**config.mk**
```make
export PLATFORM = asap7
export DESIGN_NAME = pipe_hazard_ctrl
export DESIGN_NICKNAME = d
export VERILOG_FILES = /design/src/rtl/hazard_pkg.sv /design/src/rtl/hazard_perf_cnt.sv /design/src/rtl/pipe_hazard_ctrl.sv
export SDC_FILE = /design/constraint.sdc
export NUM_CORES = 1
export LEC_CHECK = 0
export ABC_AREA = 1
export BUFFER_PORTS_ARGS = -buffer_cell BUFx4_ASAP7_75t_R
export CAP_MARGIN = 20
export CORE_MARGIN = 1
export CORE_UTILIZATION = 51
export CORNER = TC
export CTS_BUF_LIST = BUFx16f_ASAP7_75t_R
export CTS_CLUSTER_SIZE = 40
export DETAILED_ROUTE_END_ITERATION = 6
export PLACE_DENSITY = 0.81
export REMOVE_ABC_BUFFERS = 1
export SETUP_SLACK_MARGIN = 10.0
export SLEW_MARGIN = 10
export SYNTH_ARGS = -nofsm -noshare
export SYNTH_HDL_FRONTEND = slang
export SYNTH_SLANG_ARGS = --single-unit
```
**constraint.sdc**
```tcl
# times in ps, capacitances in fF
create_clock -name clk -period 285 [get_ports clk]
set_clock_uncertainty 5 [all_clocks]
set_input_delay 14.25 -clock clk [delete_from_list [all_inputs] [get_ports clk]]
set_output_delay 14.25 -clock clk [all_outputs]
set_load 1 [all_outputs]
```
**src/rtl/hazard_pkg.sv**
```systemverilog
// Shared types and helpers for the pipeline hazard controller.
//   hz_state_t  : controller sequencing state
//   range_mask  : returns a vector with bits lo..hi set (MaxStages wide, callers slice)
//   Def*        : default stage-index constants for a 4-buffer pipeline
package hazard_pkg;

    localparam int unsigned MaxStages = 32;

    localparam int unsigned DefNumStages    = 4;
    localparam int unsigned DefBrResolveStg = 2;
    localparam int unsigned DefJmpResolveStg = 1;
    localparam int unsigned DefLoadStallStg = 2;
    localparam int unsigned DefMemTimeout   = 255;
    localparam int unsigned DefCntW         = 16;

    typedef enum logic [1:0] {
        RUN         = 2'd0,
        MEM_WAIT    = 2'd1,
        ALERT_DRAIN = 2'd2,
        ALERT_FLUSH = 2'd3
    } hz_state_t;

    // Bits lo..hi inclusive; empty when lo > hi.
    function automatic logic [MaxStages-1:0] range_mask(input int unsigned lo,
                                                        input int unsigned hi);
        logic [MaxStages-1:0] m;
        m = '0;
        for (int unsigned i = 0; i < MaxStages; i++) begin
            if (i >= lo && i <= hi) m[i] = 1'b1;
        end
        return m;
    endfunction

endpackage

```
**src/rtl/hazard_perf_cnt.sv**
```systemverilog
// Two independent saturating event counters.
//   clk, rst_n       : clock, asynchronous active-low reset
//   stall_inc_i      : count one stall cycle
//   flush_inc_i      : count one flush cycle
//   stall_cnt_o      : stall-cycle count, saturates at all-ones
//   flush_cnt_o      : flush-cycle count, saturates at all-ones
module hazard_perf_cnt #(
    parameter int unsigned CNT_W = 16
) (
    input  logic             clk,
    input  logic             rst_n,
    input  logic             stall_inc_i,
    input  logic             flush_inc_i,
    output logic [CNT_W-1:0] stall_cnt_o,
    output logic [CNT_W-1:0] flush_cnt_o
);

    logic [CNT_W-1:0] stall_cnt_q, stall_cnt_d;
    logic [CNT_W-1:0] flush_cnt_q, flush_cnt_d;

    always_comb begin
        stall_cnt_d = stall_cnt_q;
        flush_cnt_d = flush_cnt_q;
        if (stall_inc_i && (stall_cnt_q != '1)) stall_cnt_d = stall_cnt_q + 1'b1;
        if (flush_inc_i && (flush_cnt_q != '1)) flush_cnt_d = flush_cnt_q + 1'b1;
    end

    always_ff @(posedge clk or negedge rst_n) begin
        if (!rst_n) begin
            stall_cnt_q <= '0;
            flush_cnt_q <= '0;
        end else begin
            stall_cnt_q <= stall_cnt_d;
            flush_cnt_q <= flush_cnt_d;
        end
    end

    assign stall_cnt_o = stall_cnt_q;
    assign flush_cnt_o = flush_cnt_q;

endmodule

```
**src/rtl/pipe_hazard_ctrl.sv**
```systemverilog
// Pipeline hazard controller: per-buffer stall/flush generation with alert drain/flush
// sequencing, deferred mispredict flush across memory stalls and a memory-stall timeout.
// Buffer 0 is IF/ID, buffer NUM_STAGES-1 is the last pipeline buffer.
// Optional event counters are built only when HAZARD_PERF_CNT_EN is defined; otherwise
// stall_cnt/flush_cnt are tied to zero.
//   clk, rst_n          : clock, asynchronous active-low reset
//   branch_mispredict   : mispredict resolved this cycle
//   mem_stall           : memory not ready
//   alert               : interrupt/exception request (level)
//   load_hazard         : load-use hazard
//   branch_call_jump    : taken call/jump redirect
//   stall, flush        : per-buffer hold / clear (combinational, zero in reset)
//   alert_ack           : one-cycle pulse when the alert flush is applied
//   mem_timeout         : sticky memory-stall timeout flag
//   busy                : controller not in RUN
//   stall_cnt, flush_cnt: stall-cycle / flush-cycle counts
module pipe_hazard_ctrl
    import hazard_pkg::*;
#(
    parameter int unsigned NUM_STAGES      = DefNumStages,
    parameter int unsigned BR_RESOLVE_STG  = DefBrResolveStg,
    parameter int unsigned JMP_RESOLVE_STG = DefJmpResolveStg,
    parameter int unsigned LOAD_STALL_STG  = DefLoadStallStg,
    parameter int unsigned MEM_TIMEOUT     = DefMemTimeout,
    parameter int unsigned CNT_W           = DefCntW
) (
    input  logic                  clk,
    input  logic                  rst_n,
    input  logic                  branch_mispredict,
    input  logic                  mem_stall,
    input  logic                  alert,
    input  logic                  load_hazard,
    input  logic                  branch_call_jump,
    output logic [NUM_STAGES-1:0] stall,
    output logic [NUM_STAGES-1:0] flush,
    output logic                  alert_ack,
    output logic                  mem_timeout,
    output logic                  busy,
    output logic [CNT_W-1:0]      stall_cnt,
    output logic [CNT_W-1:0]      flush_cnt
);

    localparam int unsigned DrainW = (NUM_STAGES > 1) ? $clog2(NUM_STAGES) : 1;
    localparam int unsigned ToW    = (MEM_TIMEOUT > 0) ? $clog2(MEM_TIMEOUT + 1) : 1;

    localparam logic [DrainW-1:0] DrainInit  = DrainW'(NUM_STAGES - 1);
    localparam logic [ToW-1:0]    TimeoutVal = ToW'(MEM_TIMEOUT);

    localparam logic [MaxStages-1:0] BrMaskW   = range_mask(0, BR_RESOLVE_STG);
    localparam logic [MaxStages-1:0] JmpMaskW  = range_mask(0, JMP_RESOLVE_STG);
    localparam logic [MaxStages-1:0] LoadMaskW = range_mask(0, LOAD_STALL_STG);
    // Slicing drops the bubble bit when LOAD_STALL_STG is already the last buffer.
    localparam logic [MaxStages-1:0] BubMaskW  = range_mask(LOAD_STALL_STG + 1,
                                                            LOAD_STALL_STG + 1);

    localparam logic [NUM_STAGES-1:0] BrMask   = BrMaskW[NUM_STAGES-1:0];
    localparam logic [NUM_STAGES-1:0] JmpMask  = JmpMaskW[NUM_STAGES-1:0];
    localparam logic [NUM_STAGES-1:0] LoadMask = LoadMaskW[NUM_STAGES-1:0];
    localparam logic [NUM_STAGES-1:0] BubMask  = BubMaskW[NUM_STAGES-1:0];
    localparam logic [NUM_STAGES-1:0] AllOnes  = '1;
    localparam logic [NUM_STAGES-1:0] FetchBit = NUM_STAGES'(1);

    hz_state_t         state_q, state_d;
    logic              pend_q, pend_d;
    logic [DrainW-1:0] drain_q, drain_d;
    logic [ToW-1:0]    to_q, to_d, to_inc;
    logic              mem_timeout_q, mem_timeout_d;

    logic [NUM_STAGES-1:0] stall_c, flush_c;
    logic                  ack_c;
    logic                  run_rules;

    assign to_inc = (to_q == TimeoutVal) ? to_q : to_q + 1'b1;

    always_comb begin
        state_d       = state_q;
        pend_d        = pend_q;
        drain_d       = drain_q;
        to_d          = to_q;
        mem_timeout_d = mem_timeout_q;
        stall_c       = '0;
        flush_c       = '0;
        ack_c         = 1'b0;
        run_rules     = 1'b0;

        unique case (state_q)
            RUN: run_rules = 1'b1;

            MEM_WAIT: begin
                if (mem_stall) begin
                    stall_c = AllOnes;
                    to_d    = to_inc;
                    if (branch_mispredict) pend_d = 1'b1;
                    if (to_inc == TimeoutVal) mem_timeout_d = 1'b1;
                end else begin
                    // Memory ready: this cycle is handled exactly as RUN would.
                    run_rules = 1'b1;
                    to_d      = '0;
                    state_d   = RUN;
                end
            end

            ALERT_DRAIN: begin
                if (branch_mispredict) pend_d = 1'b1;
                if (mem_stall) begin
                    stall_c = AllOnes;
                end else begin
                    // Only the fetch side holds; older instructions keep retiring.
                    stall_c = FetchBit;
                    if (drain_q <= DrainW'(1)) begin
                        drain_d = '0;
                        state_d = ALERT_FLUSH;
                    end else begin
                        drain_d = drain_q - 1'b1;
                    end
                end
            end

            ALERT_FLUSH: begin
                flush_c = AllOnes;
                ack_c   = 1'b1;
                pend_d  = 1'b0;
                state_d = RUN;
            end

            default: state_d = RUN;
        endcase

        if (run_rules) begin
            if (alert) begin
                flush_c = FetchBit;
                drain_d = DrainInit;
                state_d = ALERT_DRAIN;
            end else if (mem_stall) begin
                // Entry cycle of a memory stall counts toward the timeout.
                stall_c = AllOnes;
                to_d    = to_inc;
                state_d = MEM_WAIT;
                if (branch_mispredict) pend_d = 1'b1;
                if (to_inc == TimeoutVal) mem_timeout_d = 1'b1;
            end else if (branch_mispredict || pend_q) begin
                flush_c = BrMask;
                pend_d  = 1'b0;
            end else if (load_hazard) begin
                stall_c = LoadMask;
                flush_c = BubMask;
            end else if (branch_call_jump) begin
                flush_c = JmpMask;
            end
        end
    end

    always_ff @(posedge clk or negedge rst_n) begin
        if (!rst_n) begin
            state_q       <= RUN;
            pend_q        <= 1'b0;
            drain_q       <= '0;
            to_q          <= '0;
            mem_timeout_q <= 1'b0;
        end else begin
            state_q       <= state_d;
            pend_q        <= pend_d;
            drain_q       <= drain_d;
            to_q          <= to_d;
            mem_timeout_q <= mem_timeout_d;
        end
    end

    assign stall       = rst_n ? stall_c : '0;
    assign flush       = rst_n ? flush_c : '0;
    assign alert_ack   = rst_n & ack_c;
    assign mem_timeout = mem_timeout_q;
    assign busy        = (state_q != RUN);

`ifdef HAZARD_PERF_CNT_EN
    hazard_perf_cnt #(
        .CNT_W(CNT_W)
    ) u_perf_cnt (
        .clk        (clk),
        .rst_n      (rst_n),
        .stall_inc_i(|stall),
        .flush_inc_i(|flush),
        .stall_cnt_o(stall_cnt),
        .flush_cnt_o(flush_cnt)
    );
`else
    assign stall_cnt = '0;
    assign flush_cnt = '0;
`endif

endmodule

```
# Word level (Yosys, flattened, before mapping)
# Cells that the tools add are included.
# totals
wordCells,70
register_bits,14
inputBits,7
out_inout_bits,43
# op_classes
bitwise,1
n_eq_ne,5
mux,53
addsub,2
magnitude_cmp,1
reduce_logical,3
# ops
cell,count
2-to-1 mux 4 bit,16
2-to-1 mux 8 bit,6
2-to-1 mux 2 bit,11
"equality test 8 bit, second input constant",2
2-to-1 mux 1 bit,16
"adder 8 x 1 -> 8 bit, second input constant",1
one-hot mux 4 bit (2 select lines),1
one-hot mux 2 bit (3 select lines),1
"equality test 2 bit, second input constant",2
one-hot mux 1 bit (3 select lines),1
"equality test 2 x 1 -> 1 bit, second input constant",1
"less-or-equal comparator 2 x 1 -> 1 bit, second input constant",1
zero test 2 bit,1
one-hot mux 1 bit (2 select lines),1
nonzero test 2 bit,1
"subtractor 2 x 1 -> 2 bit, second input constant",1
bitwise AND 1 bit,1
logical OR 1 bit,1

# Longest topological paths before layout
# Gate-level depths: netlist of the first run.
# depth
word_depth,10
depth_mapped,8
ltp_nobuf,7

# Worst setup path before layout of the first run
# Ideal clock, no wire load.
# synth_path
kind,register -> register
start,register to_q[0]
end,register to_q[2]
path_buffers,0
period_less_slack_ps,239.2
required_ps,252.8
arrival_time_ps,207.0
stages_incl_launch_ff,7
slack_ps,45.8
setup_time_ps,27.2
path_cell_list,DFFASRHQNx1 NOR2x2 AND2x2 NAND2x1 OAI21x1 XOR2x2 OAI22x1
# synth_via
elab_chain_len,7
word_cells_on_any_way,8
classes_between,1 x add/sub; 1 x eq/ne; 6 x mux
# synth_rtl
element,line_no,source
"start, declared",pipe_hazard_ctrl.sv:66,"logic [ToW-1:0] to_q, to_d, to_inc;"
"start signal, assigned",pipe_hazard_ctrl.sv:164,to_q <= to_d;
adder 8 x 1 -> 8 bit or equality test 8 bit (tied branches),pipe_hazard_ctrl.sv:73,assign to_inc = (to_q == TimeoutVal) ? to_q : to_q + 1'b1;
2-to-1 mux 8 bit *,pipe_hazard_ctrl.sv:73,
2-to-1 mux 8 bit,pipe_hazard_ctrl.sv:90,if (mem_stall) begin
2-to-1 mux 8 bit,pipe_hazard_ctrl.sv:86,unique case (state_q)
2-to-1 mux 8 bit,pipe_hazard_ctrl.sv:134,end else if (mem_stall) begin
2-to-1 mux 8 bit,pipe_hazard_ctrl.sv:130,if (alert) begin
2-to-1 mux 8 bit *,pipe_hazard_ctrl.sv:129,if (run_rules) begin
named net to_d[2],pipe_hazard_ctrl.sv:66,
# The timed path passes the listed nets; every way through them passes the cells marked *.

# Worst setup path after layout of the first run
# layout_path
start,register state_q[1]
end,output flush[0]
# layout_via
elab_chain_len,9
word_cells_on_any_way,12
classes_between,2 x eq/ne; 9 x mux; 1 x reduce/logical
# layout_rtl
element,line_no,source
"start, declared",pipe_hazard_ctrl.sv:63,"hz_state_t state_q, state_d;"
"start signal, assigned",pipe_hazard_ctrl.sv:161,state_q <= state_d;
equality test 2 bit,pipe_hazard_ctrl.sv:86,
2-to-1 mux 4 bit,pipe_hazard_ctrl.sv:86,
2-to-1 mux 4 bit,pipe_hazard_ctrl.sv:147,end else if (branch_call_jump) begin
2-to-1 mux 4 bit,pipe_hazard_ctrl.sv:144,end else if (load_hazard) begin
2-to-1 mux 4 bit,pipe_hazard_ctrl.sv:141,end else if (branch_mispredict || pend_q) begin
2-to-1 mux 4 bit,pipe_hazard_ctrl.sv:134,
2-to-1 mux 4 bit,pipe_hazard_ctrl.sv:130,
2-to-1 mux 4 bit *,pipe_hazard_ctrl.sv:129,
2-to-1 mux 4 bit *,pipe_hazard_ctrl.sv:170,assign flush = rst_n ? flush_c : '0;
"end, declared",pipe_hazard_ctrl.sv:35,"output logic [NUM_STAGES-1:0] flush,"
# Mark *: on every way between the ends. The rest lies on a longest branch, timed or not.

==> flow_metrics.env, run 1 <==
export IMPL_fmax_mhz=3630
export IMPL_synth_compound_area_share_pct=21.8
export IMPL_yosysTopAreaCell="DFFASRHQNx1"
export IMPL_clock_sinks=14
export IMPL_yosys_top_cells_count="35 x BUFx2, 17 x INVx1, 16 x NOR2x1"
export IMPL_slew_violations=0
export IMPL_crit_path_start_kind="flop"
export IMPL_tns_ps=0
export IMPL_synth_top_cells_by_area="DFFASRHQNx1 29%, BUFx2 14%, OAI21x1 9.6%"
export IMPL_max_stage_delay_ps=76
export IMPL_yosys_area_top_type_share_pct=29.2
export IMPL_cts_tree="done"
export IMPL_wl_m2_microns=119
export IMPL_finalSetupViolCount=0
export IMPL_worstPathArrival_ps=256
export IMPL_htreeDepth=1
export IMPL_synthFlopType="DFFASRHQNx1"
export IMPL_fill_cells=177
export IMPL_cap_violations=0
export IMPL_syn_to_final_growth_pct=26.9
export IMPL_hold_path_class="in2reg"
export IMPL_wl_microns=359
export IMPL_crit_end="flush[0]"
export IMPL_cp_required_ps=266
export IMPL_first_pass_iters=2
export IMPL_dp_hpwl_microns=278
export IMPL_cpMaxStageDelayCell="DFFASRHQNx1"
export IMPL_synth_comb_area_leader="simple AND/OR/NAND/NOR gates"
export IMPL_cts_buffer_depth=2
export IMPL_reg2regPathDepth=9
export IMPL_finalPower_mw=0.383
export IMPL_synth_cells=157
export IMPL_clk_pin_slew_ps=9
export IMPL_m3_length_microns=174
export IMPL_synthAdderAreaFrac_pct=0
export IMPL_wl_per_cell_microns=1.47
export IMPL_timing_rr_end="mem_timeout"
export IMPL_routed_via_count=1303
export IMPL_final_min_clock_period_ps=275
export IMPL_die_w_microns=7.97
export IMPL_nNetsFinal=211
export IMPL_ys_warn_count=1
export IMPL_crit_path_end_kind="output port"
export IMPL_critPathLaunch="state_q[1]"
export IMPL_final_cell_area_sq_um=23.1
export IMPL_io_pins=50
export IMPL_r2r_start="state_q[0]"
export IMPL_synthSimpleGateAreaFrac_pct=24.9
export IMPL_avgSynthCellArea_sq_um=0.116
export IMPL_start_util_pct=54.0
export IMPL_die_y_microns=7.97
export IMPL_placed_area_sq_um=20.7
export IMPL_diodes=0
export IMPL_vias_per_cell=5.32
export IMPL_relSlewSlack_pct=79.0
export IMPL_rsz0062_at_grt="yes"
export IMPL_drc=0
export IMPL_grt_pass1_wl_microns=564
export IMPL_grt_pass1_vias=1289
export IMPL_cts_root_buf="BUFx16f"
export IMPL_synth_area_sq_um=18.2
export IMPL_finalHoldViolCount=0
export IMPL_wl_m4_microns=46
export IMPL_gr_total_overflow=0
export IMPL_cp_cell_sequence="INVx3 -> AO21x2 -> NOR2x2 -> NAND2x2 -> OA21x2 -> INVx3 -> AO21x2 -> BUFx4f"
export IMPL_synth_cell_types=32
export IMPL_drt_iter0_markers=10
export IMPL_grt_max_degree=15
export IMPL_power_leakage_nw=18.2
export IMPL_ant_nets=0
export IMPL_cp_max_fo=4
export IMPL_fin_crit_sh_pct=96.6
export IMPL_ys_ff_latch=14
export IMPL_regToRegSetupSlack_ps=33
export IMPL_synth_most_common_cell="BUFx2"
export IMPL_crit_type="reg2out"
export IMPL_tightest_slew_ps=67.1
export IMPL_synth_yosys_seq_area_share_pct=29.2
export IMPL_status="complete, no violations"
export IMPL_io_buffer_count=17
export IMPL_fin_util_pct=68.6
export IMPL_numCtsBuffers=3
export IMPL_cp_depth=8
export IMPL_drive_gt1_share_pct=31.5
export IMPL_power_density_nw_per_um2=16600
export IMPL_gp_congestion=0.536
export IMPL_dieArea_sq_um=63.6
export IMPL_coreArea_sq_um=33.7
export IMPL_synth_xor_area_share_pct=2.72
export IMPL_path_buf_inv=3
export IMPL_grt_total_usage_pct=7.30
export IMPL_rows=21
export IMPL_clk_latency_ps=36
export IMPL_async_flop_share_pct=100
export IMPL_critPathTopFamily="flip-flops"
export IMPL_peakVddDrop_mv=5.19
-- worst reg2reg max path: cells and delay by family, from the launching register on --
kind	cells	stage delay, ps
AOI/OAI and AO/OA	3	59
and+or+nand+nor	2	26
DFF	1	71
buffers and inverters	4	72
-- per-stage QoR --
stage                     setup WS [ps]  hold WS [ps]  instances
after floorplan                    45.8         -11.9        165
after global placement             21.8          20.3        228
after detailed placement           19.0          20.3        228
after CTS                          9.66          2.88        240
after global routing             0.0615          3.58        245
final                              9.79          4.01        245
-- flip-flops by register name, indices dropped and copies added, names as in the netlist --
name and flops:
mem_timeout 1, to_q 8, drain_q 2, state_q 2, pend_q 1
-- worst min path at each step --
stage / from / end / slack [ps] / cells after the start
floorplan: rst_n / drain_q[0] / -12 / 0
finish: branch_mispredict / pend_q / 4 / 3
detailed placement: rst_n / mem_timeout / 20 / 1
global route: branch_mispredict / pend_q / 4 / 3
CTS: branch_mispredict / pend_q / 3 / 3
global placement: rst_n / mem_timeout / 20 / 1
-- routing by layer --
layer	part of all wire (%)	global-route usage, %	vias up
M7	0	0	-
M4	13	4.17	23
M3	48	14.7	91
M5	5.3	3.59	0
M1	-	-	505
M2	33	13.7	684
M6	0	0	0
-- kinds of logic (layout without fill, tap and decap cells) --
family / count (synthesis) / after routing
simple gates: 45 / 45
flops: 14 / 14
other cells: 2 / 46
buf+inv: 58 / 60
xor+xnor: 3 / 3
compound gates: 35 / 35
-- area by class of cell --
class,count,area (sq um),share of cell area [%]
tie cells,46,2.01,8.71
inverters,22,1.14,4.92
well taps,42,1.22,5.30
clock buffers,3,0.962,4.17
multi-input cells,83,9.11,39.5
flip-flops and latches,14,5.31,23.0
repair buffers,34,3.28,14.2
clock inverters,1,0.0583,0.253
-- where the power goes --
part / leakage (nW) / internal [mW] / switching (mW)
logic: 14.3 / 0.0939 / 0.0963
registers: 2.31 / 0.0728 / 0.0196
clock network: 1.59 / 0.0736 / 0.0269
-- timing repair --
item / CTS / global route
endpoints found under the setup margin: 4 / 5
endpoints found under the hold margin: 14 / 0
hold buffers: 1 / 0
resized for setup: 2 / 3
pin swaps: 4 / 5
setup buffers: 7 / 5
-- layout by cell type, fill, tap and decap left out --
cell type	n
AO22x1	1
INVx3	2
OAI21x1	15
AO32x1	1
BUFx2	1
XOR2x2	2
OR3x1	2
NOR2x1	15
INVx2	5
TIEHIx1	14
NOR3x1	1
BUFx4	16
OA21x2	3
AND4x1	1
BUFx4f	1
DFFASRHQNx1	14
OR4x1	1
BUFx3	15
OA211x2	1
AND2x4	1
NOR2x2	3
NOR3x2	1
AND3x1	2
AO21x1	5
INVx1	15
NAND2x1	12
AO21x2	2
XOR2x1	1
AOI21x1	4
BUFx16f	3
AND2x2	3
TIELOx1	32
NAND2x2	3
INVx5	1
BUFx6f	1
OAI22x1	3
Power figures use the tool's default switching activity.
==> run 2, diff against run 1 <==
--- a/config.mk
+++ b/config.mk
@@ -9,12 +9,12 @@
 export BUFFER_PORTS_ARGS = -buffer_cell BUFx4_ASAP7_75t_R
 export CAP_MARGIN = 20
 export CORE_MARGIN = 1
-export CORE_UTILIZATION = 51
+export CORE_UTILIZATION = 55
 export CORNER = TC
 export CTS_BUF_LIST = BUFx16f_ASAP7_75t_R
 export CTS_CLUSTER_SIZE = 40
 export DETAILED_ROUTE_END_ITERATION = 6
-export PLACE_DENSITY = 0.81
+export PLACE_DENSITY = 0.87
 export REMOVE_ABC_BUFFERS = 1
 export SETUP_SLACK_MARGIN = 10.0
 export SLEW_MARGIN = 10
==> constraint.sdc (replaced) <==
# times in ps, capacitances in fF
create_clock -name clk -period 350 [get_ports clk]
set_clock_uncertainty 5 [all_clocks]
set_input_delay 17.5 -clock clk [delete_from_list [all_inputs] [get_ports clk]]
set_output_delay 17.5 -clock clk [all_outputs]
set_load 1 [all_outputs]
==> run 2 against run 1 <==
  * Worst setup slack better by 29 ps
  * Register-to-register slack better by 68 ps
  * Via count decreased by 5.8%
  * Final cell count down 6.5%
  * Clock power decreased by 20%
  * Die area shrank 5.5%
  * First-iteration DRC count stayed put
  * Global-route usage fell by 0.26 points
  * Worst hold slack worse by 2.3 ps
  * Critical endpoint unchanged
  * Highest routed layer unchanged
==> flow_metrics.env, run 2 (synthesized netlist as in run 1, its figures left out) <==
export IMPL_htreeDepth=1
export IMPL_clk_latency_ps=36
export IMPL_drive_gt1_share_pct=23.5
export IMPL_mostFrequentLayoutCell="TIELOx1"
export IMPL_reg_top3="to_q (8), drain_q (2), state_q (2)"
export IMPL_die_w_microns=7.75
export IMPL_cts_tree="done"
export IMPL_cp_required_ps=328
export IMPL_hold_buffers=1
export IMPL_grt_pass1_wl_microns=529
export IMPL_diodes=0
export IMPL_power_leakage_nw=15.5
export IMPL_syn_to_final_growth_pct=18.0
export IMPL_hold_path_class="in2async"
export IMPL_grt_total_usage_pct=7.04
export IMPL_timing_rr_end="to_q[2]"
export IMPL_dp_hpwl_microns=275
export IMPL_power_density_nw_per_um2=13100
export IMPL_fin_crit_sh_pct=88.8
export IMPL_largest_reg_flops=8
export IMPL_cts_setup_buffers=0
export IMPL_regMostFlops="to_q"
export IMPL_clk_pin_slew_ps=9
export IMPL_crit_path_start_kind="flop"
export IMPL_finalHoldViolCount=0
export IMPL_cap_violations=0
export IMPL_worstPathArrival_ps=288
export IMPL_r2r_start="to_q[0]"
export IMPL_cp_max_fo=6
export IMPL_drt_iter0_markers=10
export IMPL_io_pins=50
export IMPL_rows=21
export IMPL_grt_busiest_layer="M3"
export IMPL_reg2regPathDepth=6
export IMPL_grt_pass1_vias=1220
export IMPL_final_min_clock_period_ps=311
export IMPL_grt_max_degree=22
export IMPL_critPathLaunch="state_q[1]"
export IMPL_ant_nets=0
export IMPL_slew_violations=0
export IMPL_crit_path_end_kind="output port"
export IMPL_clock_sinks=14
export IMPL_coreArea_sq_um=32.5
export IMPL_first_pass_iters=2
export IMPL_cts_buffer_depth=2
export IMPL_fin_ws_ps=39.2
export IMPL_crit_type="reg2out"
export IMPL_regToRegSetupSlack_ps=100
export IMPL_vias_per_cell=5.36
export IMPL_dieArea_sq_um=60.1
export IMPL_wl_microns=320
export IMPL_status="complete, no violations"
export IMPL_numCtsBuffers=3
export IMPL_nNetsFinal=195
export IMPL_peakVddDrop_mv=6.99
export IMPL_gr_total_overflow=0
export IMPL_tns_ps=0
export IMPL_rsz0062_at_grt="no"
export IMPL_final_cell_mix="32 x TIELOx1, 17 x INVx1, 17 x BUFx4"
export IMPL_crit_end="flush[0]"
export IMPL_io_buffer_count=17
export IMPL_use_m3_pct=15.1
export IMPL_routed_via_count=1228
export IMPL_wl_per_cell_microns=1.40
export IMPL_tightest_slew_ps=68.5
export IMPL_cts_root_buf="BUFx16f"
export IMPL_gp_congestion=0.528
export IMPL_start_util_pct=56.1
export IMPL_post_cts_resized=0
export IMPL_drc=0
export IMPL_fin_util_pct=66.2
export IMPL_fmax_mhz=3220
export IMPL_relSlewSlack_pct=78.6
export IMPL_use_m2_pct=12.2
export IMPL_dp_slack_ps=79.4
export IMPL_m4_usage_pct=3.60
export IMPL_finalSetupViolCount=0
export IMPL_die_y_microns=7.75
export IMPL_finalPower_mw=0.280
==> run 2: area by class of cell <==
cell class,instances,area [sq um]
clock inverter,1,0.0583
timing repair buffer,18,1.81
tap,42,1.22
multi-input combinational,83,9.00
inverter,22,1.11
tie,46,2.01
sequential,14,5.31
fill,203,11.0
clock buffer,3,0.962
==> run 2: power breakdown <==
group	total (mW)	switching [mW]	internal, mW
Combinational	0.120	0.0660	0.0543
Sequential	0.0791	0.0198	0.0593
Clock	0.0809	0.0210	0.0599
Total	0.280	0.107	0.173
==> run 2: worst min-delay path by stage <==
stage	endpoint	slack [ps]	cells after the start
floorplan	drain_q[0]	-9	0
global placement	to_q[2]	23	1
detailed placement	to_q[2]	23	1
CTS	to_q[2]	2	2
global route	to_q[2]	3	2
finish	to_q[2]	2	2
==> run 2: routing by layer <==
layer  routed length (microns)  part of all wire (%)
M7                           0                     0
M6                           0                     0
M5                          21                   6.6
M4                          35                    11
M3                         162                    51
M2                         100                    31
==> run 2: metrics by stage <==
stage,area [sq um],instances,hold WS [ps]
2_1_floorplan,17.4,165,-8.66
3_3_place_gp,20.4,224,23.2
3_5_place_dp,20.4,224,22.9
4_1_cts,21.5,229,1.97
5_1_grt,21.5,229,2.87
6_report,21.5,229,1.68
==> run 2: critical path: stages, from the launching register on <==
cell and delay [ps]:
DFFASRHQNx1 83, INVx3 22, AO21x2 26, NOR2x2 17
NAND2x2 17, OA21x2 29, INVx3 7, AO21x2 24
BUFx4 26
==> run 3, diff against run 2 <==
--- a/config.mk
+++ b/config.mk
@@ -7,14 +7,15 @@
 export LEC_CHECK = 0
 export ABC_AREA = 1
 export BUFFER_PORTS_ARGS = -buffer_cell BUFx4_ASAP7_75t_R
-export CAP_MARGIN = 20
+export CELL_PAD_IN_SITES_DETAIL_PLACEMENT = 1
+export CELL_PAD_IN_SITES_GLOBAL_PLACEMENT = 2
 export CORE_MARGIN = 1
-export CORE_UTILIZATION = 55
+export CORE_UTILIZATION = 33
 export CORNER = TC
 export CTS_BUF_LIST = BUFx16f_ASAP7_75t_R
 export CTS_CLUSTER_SIZE = 40
 export DETAILED_ROUTE_END_ITERATION = 6
-export PLACE_DENSITY = 0.87
+export PLACE_DENSITY_LB_ADDON = 0.1
 export REMOVE_ABC_BUFFERS = 1
 export SETUP_SLACK_MARGIN = 10.0
 export SLEW_MARGIN = 10
==> run 3 against run 2 <==
  * Via count down 1.4%
  * Register-to-register slack worse by 3 ps
  * Die area up 48%
  * Worst setup slack better by 0.83 ps
  * Sequential cell count unchanged
  * Sequential power about the same
  * Core utilization down 26 points
  * Critical path depth unchanged
  * Routed wire length up 13%
  * Largest cell class unchanged
  * Final area up 1.4%
==> flow_metrics.env, run 3 (synthesized netlist as in run 1, its figures left out) <==
export IMPL_status="complete, no violations"
export IMPL_routed_via_count=1211
export IMPL_cp_required_ps=328
export IMPL_relSlewSlack_pct=78.4
export IMPL_fin_ws_ps=40.0
export IMPL_gp_congestion=0.533
export IMPL_cts_tree="done"
export IMPL_dp_hpwl_microns=309
export IMPL_grt_max_degree=22
export IMPL_hold_path_class="in2async"
export IMPL_use_m2_pct=9.82
export IMPL_io_pins=50
export IMPL_cts_buffer_depth=2
export IMPL_grt_busiest_layer="M3"
export IMPL_layout_area_seq_sq_um=5.31
export IMPL_ant_nets=0
export IMPL_gr_total_overflow=0
export IMPL_placed_area_sq_um=20.7
export IMPL_clk_latency_ps=36
export IMPL_die_y_microns=9.43
export IMPL_dp_slack_ps=78.8
export IMPL_start_util_pct=33.7
export IMPL_fill_cells=370
export IMPL_fin_util_pct=40.4
export IMPL_cp_max_fo=6
export IMPL_coreArea_sq_um=53.9
export IMPL_first_pass_iters=2
export IMPL_m4_usage_pct=2.93
export IMPL_reg_top3="to_q (8), drain_q (2), state_q (2)"
export IMPL_io_buffer_count=17
export IMPL_rows=27
export IMPL_wl_microns=361
export IMPL_power_leakage_nw=15.5
export IMPL_fin_crit_sh_pct=88.6
export IMPL_slew_violations=0
export IMPL_tightest_slew_ps=69.0
export IMPL_rsz0062_at_grt="no"
export IMPL_final_cell_mix="32 x TIELOx1, 17 x INVx1, 17 x BUFx4"
export IMPL_grt_pass1_wl_microns=584
export IMPL_diodes=0
export IMPL_numCtsBuffers=3
export IMPL_nNetsFinal=195
export IMPL_drt_iter0_markers=6
export IMPL_grt_total_usage_pct=5.28
export IMPL_largest_reg_flops=8
export IMPL_dieArea_sq_um=88.8
export IMPL_crit_type="reg2out"
export IMPL_cap_violations=0
export IMPL_die_w_microns=9.43
export IMPL_worstPathArrival_ps=288
export IMPL_regMostFlops="to_q"
export IMPL_clk_pin_slew_ps=9
export IMPL_final_min_clock_period_ps=310
export IMPL_peakVddDrop_mv=2.44
export IMPL_final_cell_area_sq_um=21.8
export IMPL_drive_gt1_share_pct=23.1
export IMPL_grt_pass1_vias=1244
export IMPL_power_density_nw_per_um2=12800
export IMPL_use_m3_pct=10.2
export IMPL_finalHoldViolCount=0
export IMPL_vias_per_cell=5.05
export IMPL_crit_path_start_kind="flop"
export IMPL_htreeDepth=1
export IMPL_syn_to_final_growth_pct=19.6
export IMPL_clock_sinks=14
export IMPL_crit_path_end_kind="output port"
export IMPL_mostFrequentLayoutCell="TIELOx1"
export IMPL_cts_root_buf="BUFx16f"
export IMPL_multi_input_area_sq_um=9.00
export IMPL_wl_per_cell_microns=1.50
export IMPL_tns_ps=0
export IMPL_fmax_mhz=3230
export IMPL_drc=0
export IMPL_post_cts_resized=0
export IMPL_finalSetupViolCount=0
## run 3: changes by cell type in the layout (fill, tap and decap cells not counted)
cell and change:
INVx2 -1
## run 3: power breakdown
group / leakage (nW) / internal [mW] / switching [mW]
clock network: 1.53 / 0.0592 / 0.0201
logic: 11.6 / 0.0542 / 0.0655
registers: 2.31 / 0.0593 / 0.0197
total: 15.5 / 0.173 / 0.105
## run 3: layer usage
metal | vias to the layer above | share of wire, % | routed length (microns)
M4 | 26 | 11 | 40
M6 | 0 | 0 | 0
M1 | 472 | - | -
M3 | 72 | 47 | 168
M2 | 641 | 35 | 127
M5 | 0 | 6.9 | 25
M7 | - | 0 | 0
## run 3: critical path, stage by stage (launching register included)
cell	delay, ps
DFFASRHQNx1	83
INVx3	22
AO21x2	26
NOR2x2	16
NAND2x2	17
OA21x2	30
INVx3	7
AO21x2	24
BUFx4	26
## run 3: metrics by stage
step / cells / hold WS, ps / power, mW
after global routing: 240 / 4.43 / 0.289
after detailed placement: 236 / 24.1 / 0.200
after floorplan: 165 / -8.66 / 0.168
after global placement: 236 / 24.4 / 0.199
after CTS: 240 / 3.03 / 0.280
final: 240 / 1.55 / 0.278
## run 3: cell type report
| type | count | area share, % |
|---|---|---|
| multi-input cells | 83 | 41.3 |
| flip-flops and latches | 14 | 24.4 |
| repair buffers | 18 | 8.31 |
| well taps | 54 | 7.23 |
| tie cells | 46 | 9.24 |
| inverters | 22 | 5.09 |
| clock buffers | 3 | 4.42 |
## run 3: final timing paths
path	depth (start not counted)	startpoint	slack [ps]	end
max	8	state_q[1]	40	flush[0]
min	2	rst_n	2	to_q[6]
max reg2reg	7	to_q[0]	98	mem_timeout
min reg2reg	1	mem_timeout	50	mem_timeout
max in group asynchronous	2	rst_n	320	state_q[1]
min in group clk	3	branch_mispredict	8	pend_q
## run 3: timing repair
item / CTS / global route
hold endpoints to repair: 14 / 0
setup endpoints to repair: 0 / 0
hold buffers: 1 / 0
setup buffers: 0 / 0
